===== config.mk =====
export PLATFORM = ihp-sg13g2
export DESIGN_NAME = param_alu_seq
export DESIGN_NICKNAME = d
export VERILOG_FILES = /design/src/rtl/param_alu_seq.sv
export SDC_FILE = /design/constraint.sdc
export NUM_CORES = 1
export LEC_CHECK = 0
export BUFFER_PORTS_ARGS = -buffer_cell sg13g2_buf_2
export CORE_AREA = 17 17 80 83
export DETAILED_ROUTE_END_ITERATION = 7
export DIE_AREA = 0 0 97 100
export GPL_TIMING_DRIVEN = 0
export PLACE_DENSITY = 0.69
export SETUP_SLACK_MARGIN = 0.02
export SLEW_MARGIN = 40
export SYNTH_ARGS = -nofsm -noshare
export SYNTH_HDL_FRONTEND = slang
export SYNTH_SLANG_ARGS = --single-unit
export TNS_END_PERCENT = 10

===== constraint.sdc =====
create_clock -name clk -period 1.53 [get_ports clk]
set_input_delay 0.306 -clock clk [delete_from_list [all_inputs] [get_ports clk]]
set_output_delay 0.306 -clock clk [all_outputs]
set_load 0.1 [all_outputs]

===== src/rtl/param_alu_seq.sv =====
// Sequential WIDTH-bit add/sub ALU with serial operand loading, signed overflow,
// optional unsigned saturation and chained accumulation while a result is held.
module param_alu_seq #(
  parameter int WIDTH    = 4,
  parameter bit SATURATE = 1'b0
) (
  input  logic             clk,
  input  logic             rst_n,
  input  logic             ena,
  input  logic [WIDTH-1:0] data_in,
  input  logic             load_a,
  input  logic             load_b,
  input  logic [1:0]       op,
  output logic [WIDTH-1:0] result,
  output logic             carry,
  output logic             overflow,
  output logic             ready,
  output logic             done,
  output logic [1:0]       state
);

  typedef enum logic [1:0] {
    IDLE     = 2'b00,
    LOADED_A = 2'b01,
    RES      = 2'b10,
    BAD      = 2'b11
  } state_t;

  state_t           st;
  logic [WIDTH-1:0] reg_a;
  logic             done_q;

  logic [WIDTH-1:0] x;
  logic [WIDTH:0]   full;
  logic [WIDTH-1:0] res_n;
  logic             c_n;
  logic             v_n;

  // In RESULT the stored (possibly clamped) result is the left operand, enabling chaining.
  assign x = (st == RES) ? result : reg_a;

  always_comb begin
    full  = op[0] ? ({1'b0, x} - {1'b0, data_in}) : ({1'b0, x} + {1'b0, data_in});
    c_n   = full[WIDTH];
    v_n   = op[0] ? ((x[WIDTH-1] != data_in[WIDTH-1]) && (full[WIDTH-1] != x[WIDTH-1]))
                  : ((x[WIDTH-1] == data_in[WIDTH-1]) && (full[WIDTH-1] != x[WIDTH-1]));
    res_n = full[WIDTH-1:0];
    if (SATURATE && c_n) res_n = op[0] ? '0 : '1;
  end

  always_ff @(posedge clk or negedge rst_n) begin
    if (!rst_n) begin
      st       <= IDLE;
      reg_a    <= '0;
      result   <= '0;
      carry    <= 1'b0;
      overflow <= 1'b0;
      done_q   <= 1'b0;
    end else if (!ena) begin
      done_q <= 1'b0;
    end else begin
      done_q <= 1'b0;
      case (st)
        IDLE: begin
          if (load_a) begin
            reg_a <= data_in;
            st    <= LOADED_A;
          end
        end
        LOADED_A: begin
          if (load_b) begin
            result   <= res_n;
            carry    <= c_n;
            overflow <= v_n;
            done_q   <= 1'b1;
            st       <= RES;
          end else if (load_a) begin
            reg_a <= data_in;
          end
        end
        RES: begin
          if (load_a) begin
            reg_a <= data_in;
            st    <= LOADED_A;
          end else if (load_b) begin
            if (op[1]) begin
              result   <= res_n;
              carry    <= c_n;
              overflow <= v_n;
              done_q   <= 1'b1;
            end
          end else begin
            st <= IDLE;
          end
        end
        default: st <= IDLE;
      endcase
    end
  end

  assign ready = (st == RES);
  assign done  = done_q & ena;
  assign state = st;

endmodule


===== ihp-sg13g2_excerpts/config.mk =====
# Excerpt of ihp-sg13g2/config.mk
# A value set with ?= is a default, which the design's own settings replace.
export DONT_USE_CELLS += \
sg13g2_lgcp_1 \
sg13g2_sighold \
sg13g2_slgcp_1 \
sg13g2_dfrbp_2
export CORE_MARGIN ?= 17.5
export PLACE_DENSITY ?= 0.65
export MIN_ROUTING_LAYER    ?= Metal2
export MAX_ROUTING_LAYER    ?= Metal5

===== ihp-sg13g2_excerpts/tech.lef =====
# Excerpt of ihp-sg13g2/lef/sg13g2_tech.lef
LAYER Metal1
  TYPE ROUTING ;
  DIRECTION HORIZONTAL ;
  PITCH 0.42 ;
  WIDTH 0.16 ;
END Metal1
LAYER Metal2
  TYPE ROUTING ;
  DIRECTION VERTICAL ;
  PITCH 0.48 ;
  WIDTH 0.20 ;
END Metal2
LAYER Metal3
  TYPE ROUTING ;
  DIRECTION HORIZONTAL ;
  PITCH 0.42 ;
  WIDTH 0.20 ;
END Metal3
LAYER Metal4
  TYPE ROUTING ;
  DIRECTION VERTICAL ;
  PITCH 0.48 ;
  WIDTH 0.20 ;
END Metal4
LAYER Metal5
  TYPE ROUTING ;
  DIRECTION HORIZONTAL ;
  PITCH 0.42 ;
  WIDTH 0.20 ;
END Metal5
# Excerpt of ihp-sg13g2/lef/sg13g2_stdcell.lef
SITE CoreSite
  CLASS CORE ;
  SIZE 0.48 BY 3.78 ;
END CoreSite

===== ihp-sg13g2_excerpts/setRC.tcl =====
# Excerpt of ihp-sg13g2/setRC.tcl
# Resistance in kohm and capacitance in pF, per um of wire. Final timing uses extracted values instead.
set_layer_rc -layer Metal2 -resistance 2.53519E-03 -capacitance 1.69121E-04
set_layer_rc -layer Metal3 -resistance 1.54329E-03 -capacitance 1.82832E-04
set_layer_rc -layer Metal4 -resistance 6.31424E-04 -capacitance 1.66454E-04
set_layer_rc -layer Metal5 -resistance 6.84051E-04 -capacitance 8.57431E-05
set_wire_rc -signal -resistance 2.07259E-03 -capacitance 1.73072E-04
set_wire_rc -clock -resistance 2.48603E-03 -capacitance 1.44812E-04

===== ihp-sg13g2_excerpts/cells.lib =====
/* Parts of the Liberty data used for synthesis and timing (excerpt, values as in the source).
   Cells: for some kinds of gate, the type with the most total area after synthesis. Some cells of
   the worst setup path after layout are included. Delay tables are given for some arcs of that
   path, cut to the rows and columns near its slews and loads. Of an arc's conditions, only those
   that set its delay on the path are kept. The other tables are samples, cut to their first index
   points. Everything else is left out. */
/* ihp-sg13g2/lib/sg13g2_stdcell_typ_1p20V_25C.lib */
library (sg13g2_stdcell_typ_1p20V_25C) {
  delay_model : table_lookup;
  capacitive_load_unit (1,pf);
  leakage_power_unit : "1pW";
  time_unit : "1ns";
  voltage_unit : "1V";
  nom_temperature : 25;
  nom_voltage : 1.2;
  operating_conditions (sg13g2_stdcell_typ_1p20V_25C) {
    process : 1;
    temperature : 25;
    voltage : 1.2;
  }
  lu_table_template (TIMING_DELAY_7x7ds1) {
    variable_1 : input_net_transition;
    variable_2 : total_output_net_capacitance;
  }
  power_lut_template (passive_POWER_7x1ds1) {
    variable_1 : input_transition_time;
  }
  cell (sg13g2_a21oi_1) {
    area : 9.072;
    cell_leakage_power : 114.477;
    pin (Y) {
      direction : "output";
      function : "!((A1*A2)+B1)";
      max_capacitance : 0.3;
    }
    pin (A1) {
      direction : "input";
      capacitance : 0.00301392;
    }
    pin (A2) {
      direction : "input";
      capacitance : 0.00304949;
    }
    pin (B1) {
      direction : "input";
      capacitance : 0.00287829;
    }
  }
  cell (sg13g2_a221oi_1) {
    area : 14.5152;
    pin (Y) {
      direction : "output";
      function : "!((A1*A2)+(B1*B2)+C1)";
      max_capacitance : 0.3;
      timing () {
        related_pin : "C1";
        timing_sense : negative_unate;
        timing_type : combinational;
        when : "(!A1 * !A2 * B1 * !B2)";
        cell_rise (TIMING_DELAY_7x7ds1) {
          index_1 ("0.0186, 0.0966");
          index_2 ("0.001, 0.0234");
          values ( \
            "0.0608354, 0.227885", \
            "0.0892334, 0.26018" \
          );
        }
      }
    }
    pin (A1) {
      direction : "input";
      capacitance : 0.00296655;
    }
    pin (A2) {
      direction : "input";
      capacitance : 0.00300247;
    }
    pin (B1) {
      direction : "input";
      capacitance : 0.00292453;
    }
    pin (B2) {
      direction : "input";
      capacitance : 0.00302059;
    }
    pin (C1) {
      direction : "input";
      capacitance : 0.0028559;
    }
  }
  cell (sg13g2_buf_8) {
    area : 23.5872;
    pin (X) {
      direction : "output";
      function : "A";
      max_capacitance : 2.4;
      timing () {
        related_pin : "A";
        timing_sense : positive_unate;
        timing_type : combinational;
        cell_fall (TIMING_DELAY_7x7ds1) {
          index_1 ("0.0186, 0.0966, 0.174");
          index_2 ("0.001, 0.1872, 0.312");
          values ( \
            "0.0630408, 0.128584, 0.164302", \
            "0.100198, 0.166951, 0.202729", \
            "0.124937, 0.193854, 0.229647" \
          );
        }
      }
    }
    pin (A) {
      direction : "input";
      capacitance : 0.00856578;
    }
  }
  cell (sg13g2_dfrbpq_1) {
    area : 48.9888;
    cell_leakage_power : 510.516;
    pin (Q) {
      direction : "output";
      function : "IQ";
      max_capacitance : 0.3;
    }
    pin (CLK) {
      direction : "input";
      capacitance : 0.00276968;
      internal_power () {
        rise_power (passive_POWER_7x1ds1) {
          index_1 ("0.0186, 0.0966, 0.174");
          values ( \
            "0.0110468, 0.0106605, 0.0106869" \
          );
        }
      }
    }
    pin (D) {
      direction : "input";
      capacitance : 0.00141962;
    }
    pin (RESET_B) {
      direction : "input";
      capacitance : 0.00508666;
    }
    ff (IQ,IQN) {
      clear : "RESET_B'";
      clocked_on : "CLK";
      next_state : "D";
    }
  }
  cell (sg13g2_mux2_1) {
    area : 18.144;
    pin (X) {
      direction : "output";
      function : "(!S*A0)+(S*A1)";
      max_capacitance : 0.3;
      timing () {
        related_pin : "S";
        timing_sense : negative_unate;
        timing_type : combinational;
        when : "(A0 * !A1)";
        cell_fall (TIMING_DELAY_7x7ds1) {
          index_1 ("0.0966, 0.174");
          index_2 ("0.001, 0.0234");
          values ( \
            "0.171992, 0.237997", \
            "0.193266, 0.259153" \
          );
        }
      }
    }
    pin (A0) {
      direction : "input";
      capacitance : 0.00278055;
    }
    pin (A1) {
      direction : "input";
      capacitance : 0.00288461;
    }
    pin (S) {
      direction : "input";
      capacitance : 0.00505031;
    }
  }
  cell (sg13g2_nor3_2) {
    area : 16.3296;
    pin (Y) {
      direction : "output";
      function : "!(A+B+C)";
      max_capacitance : 0.6;
      timing () {
        related_pin : "C";
        timing_sense : negative_unate;
        timing_type : combinational;
        cell_rise (TIMING_DELAY_7x7ds1) {
          index_1 ("0.0186, 0.0966, 0.174");
          index_2 ("0.001, 0.0468");
          values ( \
            "0.0462979, 0.253526", \
            "0.0695274, 0.282839", \
            "0.0837911, 0.313448" \
          );
        }
      }
    }
    pin (A) {
      direction : "input";
      capacitance : 0.00575969;
    }
    pin (B) {
      direction : "input";
      capacitance : 0.0057518;
    }
    pin (C) {
      direction : "input";
      capacitance : 0.00557185;
    }
  }
  cell (sg13g2_o21ai_1) {
    area : 9.072;
    cell_leakage_power : 126.64;
    pin (Y) {
      direction : "output";
      function : "!((A1+A2)*B1)";
      max_capacitance : 0.3;
    }
    pin (A1) {
      direction : "input";
      capacitance : 0.00337155;
    }
    pin (A2) {
      direction : "input";
      capacitance : 0.0033406;
    }
    pin (B1) {
      direction : "input";
      capacitance : 0.00320963;
    }
  }
  cell (sg13g2_xnor2_1) {
    area : 14.5152;
    cell_leakage_power : 194.767;
    pin (Y) {
      direction : "output";
      function : "!(A^B)";
      max_capacitance : 0.3;
      timing () {
        related_pin : "A";
        timing_sense : non_unate;
        timing_type : combinational;
        cell_rise (TIMING_DELAY_7x7ds1) {
          index_1 ("0.0186, 0.0966, 0.174");
          index_2 ("0.001, 0.0234");
          values ( \
            "0.0543961, 0.186415", \
            "0.0819378, 0.218583", \
            "0.0990472, 0.246367" \
          );
        }
      }
    }
    pin (A) {
      direction : "input";
      capacitance : 0.00562179;
    }
    pin (B) {
      direction : "input";
      capacitance : 0.00508831;
    }
  }
}

Word level (Yosys, flattened, before mapping)
Index checks and enable logic that the tools add are counted.
{"block": "word_totals", "wordCells": 62, "regBits": 13, "inputBits": 11, "out_inout_bits": 10}
{"block": "op_classes", "n_eq_ne": 12, "reduce_logical": 9, "bitwise": 1, "n_mux": 32, "n_addsub": 2}
{"cell": "2-to-1 mux 4 bit", "count": 7}
{"cell": "one-hot mux 4 bit (2 select lines)", "count": 2}
{"cell": "2-to-1 mux 1 bit", "count": 14}
{"cell": "!= test 2 bit, second input constant", "count": 6}
{"cell": "2-to-1 mux 2 bit", "count": 4}
{"cell": "one-hot mux 1 bit (2 select lines)", "count": 3}
{"cell": "one-hot mux 2 bit (3 select lines)", "count": 1}
{"cell": "AND reduction 6 bit", "count": 1}
{"cell": "adder 4 x 4 -> 5 bit", "count": 1}
{"cell": "2-to-1 mux 5 bit", "count": 1}
{"cell": "subtractor 4 x 4 -> 5 bit", "count": 1}
{"cell": "AND reduction 4 bit", "count": 1}
{"cell": "nonzero test 2 bit", "count": 2}
{"cell": "!= test 3 bit, second input constant", "count": 1}
{"cell": "AND reduction 3 bit", "count": 1}
{"cell": "== test 2 x 1 -> 1 bit, second input constant", "count": 1}
{"cell": "== test 2 bit, second input constant", "count": 1}
{"cell": "logical AND 1 bit", "count": 2}
{"cell": "logical NOT 2 bit", "count": 1}
{"cell": "!= test 1 bit", "count": 2}
{"cell": "OR reduction 2 bit", "count": 1}
{"cell": "bitwise AND 1 bit", "count": 1}
{"cell": "== test 1 bit", "count": 1}

Depth between registers and ports, before layout
{"block": "depth", "ltp_word": 11, "depth_mapped": 9, "depth_no_buf": 8}

Least setup slack after synthesis
OpenSTA, ideal clock, no wires.
{"block": "synth_timing", "path_kind": "reg-to-reg", "from": "register st[0], in the netlist state[0]", "to": "register result[3]", "path_slack_ps": -282, "t_arrival_ps": 1674, "stages_incl_launch_ff": 9, "setup_time_ps": 138, "t_required_ps": 1392, "path_buffers": 1, "period_less_slack_ps": 1812, "cell_sequence": "dfrbpq_1 -> nand2b_2 -> buf_8 -> mux2_1 -> o21ai_1 -> a221oi_1 -> nor4_1 -> mux2_1 -> a221oi_1"}
{"block": "synth_between", "elab_chain_len": 8, "word_cells_on_any_way": 17, "cone_classes": "add/sub: 2; eq/ne: 6; mux: 7; reduce/logical: 2"}
{"element": "from (decl)", "line": "29", "text": "state_t st;"}
{"element": "from (signal assigned)", "line": "53", "text": "st <= IDLE;"}
{"element": "from (signal assigned)", "line": "67", "text": "st <= LOADED_A;"}
{"element": "from (signal assigned)", "line": "76", "text": "st <= RES;"}
{"element": "== test 2 bit", "line": "40, 63"}
{"element": "2-to-1 mux 4 bit", "line": "40", "text": "assign x = (st == RES) ? result : reg_a;"}
{"element": "adder 4 x 4 -> 5 bit / subtractor 4 x 4 -> 5 bit (equally long branches)", "line": "43", "text": "full = op[0] ? ({1'b0, x} - {1'b0, data_in}) : ({1'b0, x} + {1'b0, data_in});"}
{"element": "2-to-1 mux 5 bit", "line": "43"}
{"element": "2-to-1 mux 4 bit", "line": "86", "text": "if (op[1]) begin"}
{"element": "2-to-1 mux 4 bit", "line": "85", "text": "end else if (load_b) begin"}
{"element": "2-to-1 mux 4 bit", "line": "82", "text": "if (load_a) begin"}
{"element": "one-hot mux 4 bit (2 select lines)", "line": "63", "text": "case (st)"}
{"element": "to (signal assigned)", "line": "72", "text": "result <= res_n;"}
{"element": "to (signal assigned)", "line": "87", "text": "result <= res_n;"}
{"element": "to (decl)", "line": "14", "text": "output logic [WIDTH-1:0] result,"}
Parallel ways exist; a longest one is shown, timed or not. The select of a mux whose other input is x is not followed.
A chain may end at the register's enable or synchronous reset.

Worst setup path after layout
{"block": "layout_timing", "from": "input port data_in[0]", "to": "register result[3]"}
{"block": "layout_between", "elab_chain_len": 6, "word_cells_on_any_way": 8, "cone_classes": "add/sub: 2; mux: 6"}
{"element": "from (decl)", "line": "10", "text": "input logic [WIDTH-1:0] data_in,"}
{"element": "adder 4 x 4 -> 5 bit / subtractor 4 x 4 -> 5 bit (equally long branches)", "line": "43"}
{"element": "2-to-1 mux 5 bit (*)", "line": "43"}
{"element": "2-to-1 mux 4 bit", "line": "86"}
{"element": "2-to-1 mux 4 bit", "line": "85"}
{"element": "2-to-1 mux 4 bit", "line": "82"}
{"element": "one-hot mux 4 bit (2 select lines) (*)", "line": "63"}
Mark *: on every way between the ends. The rest lies on a longest branch, timed or not. The select of a mux whose other input is x is not followed.

Cells and area after synthesis, for the excerpt's cell types
{"cell": "dfrbpq_1", "count": 13, "total_area_um2": 636.9}
{"cell": "o21ai_1", "count": 13, "total_area_um2": 117.9}
{"cell": "xnor2_1", "count": 7, "total_area_um2": 101.6}
{"cell": "a21oi_1", "count": 10, "total_area_um2": 90.7}
{"cell": "mux2_1", "count": 5, "total_area_um2": 90.7}
{"cell": "a221oi_1", "count": 4, "total_area_um2": 58.1}
{"cell": "buf_8", "count": 2, "total_area_um2": 47.2}
{"cell": "types not in the excerpt (21)", "count": 70, "total_area_um2": 682.2}
{"cell": "all cells", "count": 124, "total_area_um2": 1825.3}

Slew, load and delay along the final worst setup path
Extracted parasitics: loads include the wires, and delays are computed at the effective capacitance, not at the whole load.
{"block": "layout_launch", "path_kind": "input-to-reg", "port_arrival_ns": 0.3060}
{"cell": "buf_8", "pins": "A -> X", "edges": "fall -> fall", "input_wire_delay_ns": 0.0001, "input_slew_ns": 0.0002, "output_load_pF": 0.0161, "cell_delay_ns": 0.0595, "out_arrival_ns": 0.3656}
{"cell": "buf_1", "pins": "A -> X", "edges": "fall -> fall", "input_wire_delay_ns": 0.0002, "input_slew_ns": 0.0208, "output_load_pF": 0.0393, "cell_delay_ns": 0.1443, "out_arrival_ns": 0.5100}
{"cell": "nor3_2", "pins": "C -> Y", "edges": "fall -> rise", "input_wire_delay_ns": 0.0001, "input_slew_ns": 0.1265, "output_load_pF": 0.0157, "cell_delay_ns": 0.1456, "out_arrival_ns": 0.6557}
{"cell": "nor2_2", "pins": "B -> Y", "edges": "rise -> fall", "input_wire_delay_ns": 0.0003, "input_slew_ns": 0.1408, "output_load_pF": 0.0162, "cell_delay_ns": 0.0830, "out_arrival_ns": 0.7390}
{"cell": "xnor2_1", "pins": "A -> Y", "edges": "fall -> rise", "input_wire_delay_ns": 0.0001, "input_slew_ns": 0.0569, "output_load_pF": 0.0177, "cell_delay_ns": 0.1681, "out_arrival_ns": 0.9072}
{"cell": "mux2_1", "pins": "S -> X", "edges": "rise -> fall", "input_wire_delay_ns": 0.0002, "input_slew_ns": 0.1717, "output_load_pF": 0.0074, "cell_delay_ns": 0.2115, "out_arrival_ns": 1.1189}
{"cell": "nor4_2", "pins": "A -> Y", "edges": "fall -> rise", "input_wire_delay_ns": 0.0001, "input_slew_ns": 0.0465, "output_load_pF": 0.0094, "cell_delay_ns": 0.1706, "out_arrival_ns": 1.2896}
{"cell": "mux2_1", "pins": "S -> X", "edges": "rise -> fall", "input_wire_delay_ns": 0.0001, "input_slew_ns": 0.1410, "output_load_pF": 0.0039, "cell_delay_ns": 0.1928, "out_arrival_ns": 1.4825}
{"cell": "a221oi_1", "pins": "C1 -> Y", "edges": "fall -> rise", "input_wire_delay_ns": 0.0000, "input_slew_ns": 0.0373, "output_load_pF": 0.0039, "cell_delay_ns": 0.0893, "out_arrival_ns": 1.5719}
{"block": "layout_path_end", "t_arrival_ns": 1.5719, "t_required_ns": 1.5770, "path_slack_ns": 0.0052}

==> summary.txt <==
Floorplan
  – Core area: 3770 µm²
  – Die X: 97 µm
  – Die height: 100 µm
  – Die area: 9700 µm²
  – Tapcells: 0
  – Initial Util: 48.4%
  – # IOs: 21
  – Rows: 16

Run
  – MaxCap Viol Count: 0

STA
  – Relative slew slack: 90.4%
  – Final setup vio count: 0
  – RSZ-0062 raised after global routing: yes
  – Final worst-path cycle share: 99.7%
  – Worst-margin pin slew: 0.242 ns
  – Final hold vios: 0
  – Max-fanout violation count: 0
  – Setup TNS: 0 ns
  – Final min period: 1.52 ns
  – Final Max Slew Viols: 0
  – Fmax: 0.656 GHz
  – Final Skew: 0.00319 ns

Global routing
  – Pin count of the biggest net entering global routing: 9
  – First-pass GRT wire length: 6330 µm
  – Total GRT Usage: 6.01%
  – Vias in the first global route: 1034
  – Total gr overflow: 0
  – Antenna violations before repair: 0

Drt
  – First-pass detailed-route iteration total: 4
  – Final antenna-violating net count: 0
  – Metal4 wire len: 125 µm
  – WL Metal3: 1590 µm
  – WL Metal2: 2250 µm
  – Drt drc: 0
  – DR vias: 1071
  – Iter 0 DRT Violations: 76
  – Number of vias per cell: 6.26
  – Routed wire length: 3960 µm
  – Avg WL per Cell: 23.1 µm

Synthesis
  – Multiplexer area fraction after synthesis: 8.25%
  – Post-synthesis sequential area ratio: 34.9%
  – Xor and xnor area share after synthesis: 6.36%
  – Register bit total from synthesis: 13
  – Post-Syn Instances: 124
  – Yosys cell types: 28
  – Synth Warn #: 1
  – Syn Area/Cell: 14.7 µm²
  – Simple-gate share of the synthesized area: 27.9%
  – Syn nets: 135
  – Synth Cell Area: 1830 µm²
  – Main combinational cell family by area after synthesis: simple AND/OR/NAND/NOR gates
  – Post-synthesis compound-gate area fraction: 16.7%

Power
  – Part of the power in registers: 40.3%
  – Sw Pwr: 0.666 mW
  – Power Density: 698 nW/µm²
  – Combinational power share: 51.9%
  – Tot Pwr: 1.58 mW
  – VDD IR max: 5.44 mV
  – Leakage: 107 nW
  – Clock power frac: 7.7%
  – P_int: 0.917 mW
  – Sw frac: 42.0%

Place
  – Port Buffers: 19
  – GP Congestion: 0.470
  – Detail Placement HPWL: 2890 µm
  – Placed Area: 2050 µm²

CTS
  – Clock latency on the worst-skew pair: 0.18 ns
  – CTS sink cnt: 13
  – CTS tree: built
  – Clock tree root driver cell: buf_2
  – Clk buf depth: 2
  – H-tree levels: 1
  – Clock slew at reported path FFs: 0.09 ns
  – TritonCTS Buffers: 3
  – Hold_buf cts: 0

Finish
  – Post-layout util: 60.0%
  – Antenna Cells: 0
  – Final nets: 183
  – Area added between synthesis and finish: 24.2%
  – Most common cell after layout, fill and taps aside: buf_2
  – Commonest cells after routing, fill and taps aside: 25 x buf_2, 21 x buf_1, 13 x o21ai_1, 11 x nand2_1, 11 x dfrbpq_1
  – Fin area: 2270 µm²
  – Share of cells above drive strength 1: 24.6%

Critical path
  – Critical Path AT: 1.57 ns
  – Crit-path max FO: 8
  – Worst setup EP type: register
  – Critical Path RT: 1.58 ns
  – Crit path kind: in -> reg
  – Startpoint types: input pin

Worst hold path
  – HP Class: reg -> reg

Status
  – Status: completed
per-layer routing:
layer | GRT usage [%] | part of all wire, % | vias to the layer above
Metal5 | 0 | 0 | -
Metal4 | 0 | 3.2 | 0
Metal3 | 8.24 | 40 | 46
Metal2 | 17.2 | 57 | 478
Metal1 | - | - | 547
synth_stat cells:
cell      count  area [µm²]
nor2_1       11        79.8
a21o_1        3        38.1
buf_4         1        14.5
or3_2         1        14.5
buf_8         2        47.2
or2_1         1        9.07
and3_1        2        25.4
nand2b_2      1        14.5
a21oi_1      10        90.7
xnor2_1       7         102
or4_1         2        29.0
nor4_1        4        43.5
o21ai_1      13         118
nor4_2        1        21.8
nand3_1       4        36.3
nand2_1      12        87.1
nor3_1        4        36.3
dfrbpq_1     13         637
xor2_1        1        14.5
inv_2         1        7.26
mux2_1        5        90.7
a221oi_1      4        58.1
and2_1        5        45.4
nand3b_1      2        25.4
nand2b_1      3        27.2
mux2_2        3        59.9
and4_1        1        14.5
inv_1         7        38.1
per-stage QoR:
stage | hold slack [ns] | setup WS (ns) | cells
after floorplan | 0.283 | -0.0650 | 124
after global placement | 0.271 | -0.0940 | 143
after CTS | 0.301 | 0.0240 | 162
after detailed placement | 0.277 | -0.309 | 149
after global routing | 0.302 | -0.0629 | 171
final | 0.301 | 0.00515 | 171
sequential cells by signal, summed over array words and instances, names as in the netlist:
signal and cells:
overflow 1, result 4, state 2, reg_a 4, done_q 1, carry 1
path summary, 6_finish.rpt:
path                                              end                 start  depth (start not counted)  slack, ns
worst max register to register  result[3]$_DFFE_PN0P_  state[0]$_DFFE_PN0P_                         10      0.005
worst min register to register   overflow$_DFFE_PN0P_  overflow$_DFFE_PN0P_                          2       0.30
worst min-delay path             overflow$_DFFE_PN0P_  overflow$_DFFE_PN0P_                          2       0.30
worst max-delay path            result[3]$_DFFE_PN0P_            data_in[0]                          9      0.005
min in group asynchronous        reg_a[2]$_DFFE_PN0P_                 rst_n                          2       0.48
max in group asynchronous            done_q$_DFF_PN0_                 rst_n                          2       0.95
layout make-up:
class / count / area (µm²)
Sequential cell: 13 / 640
Fill cell: 211 / 1510
Inverter: 8 / 50.8
Multi-Input combinational cell: 100 / 1110
Buffer: 2 / 38.1
Clock inverter: 1 / 5.44
Timing Repair Buffer: 44 / 397
Clock buffer: 3 / 27.2
cell families after synthesis:
logic type | count (synthesis)
DFF | 13
xor gates and xnor gates | 8
buffers and inverters | 11
AOI/OAI and AO/OA | 30
and+or+nand+nor | 54
muxes | 8
power groups by stage:
stage,Sequential [mW],Clock (mW),Combinational [mW]
global placement,0.668,0,0.706
CTS,0.639,0.124,0.795
detailed placement,0.658,0,0.742
floorplan,0.921,0,0.326
global route,0.648,0.140,0.874
finish,0.638,0.123,0.822
worst max-delay path, stage by stage:
cell and delay [ns]:
buf_8 0.06, buf_1 0.14, nor3_2 0.15, nor2_2 0.08, xnor2_1 0.17, mux2_1 0.21
nor4_2 0.17, mux2_1 0.19, a221oi_1 0.09
what timing repair did:
item,in CTS,in global routing
gates resized for setup,7,5
endpoints found under the setup margin,4,5
setup buffers,10,9
cloned,0,0
pin swaps,5,8
Note: power is estimated with default switching activity, not from simulation.
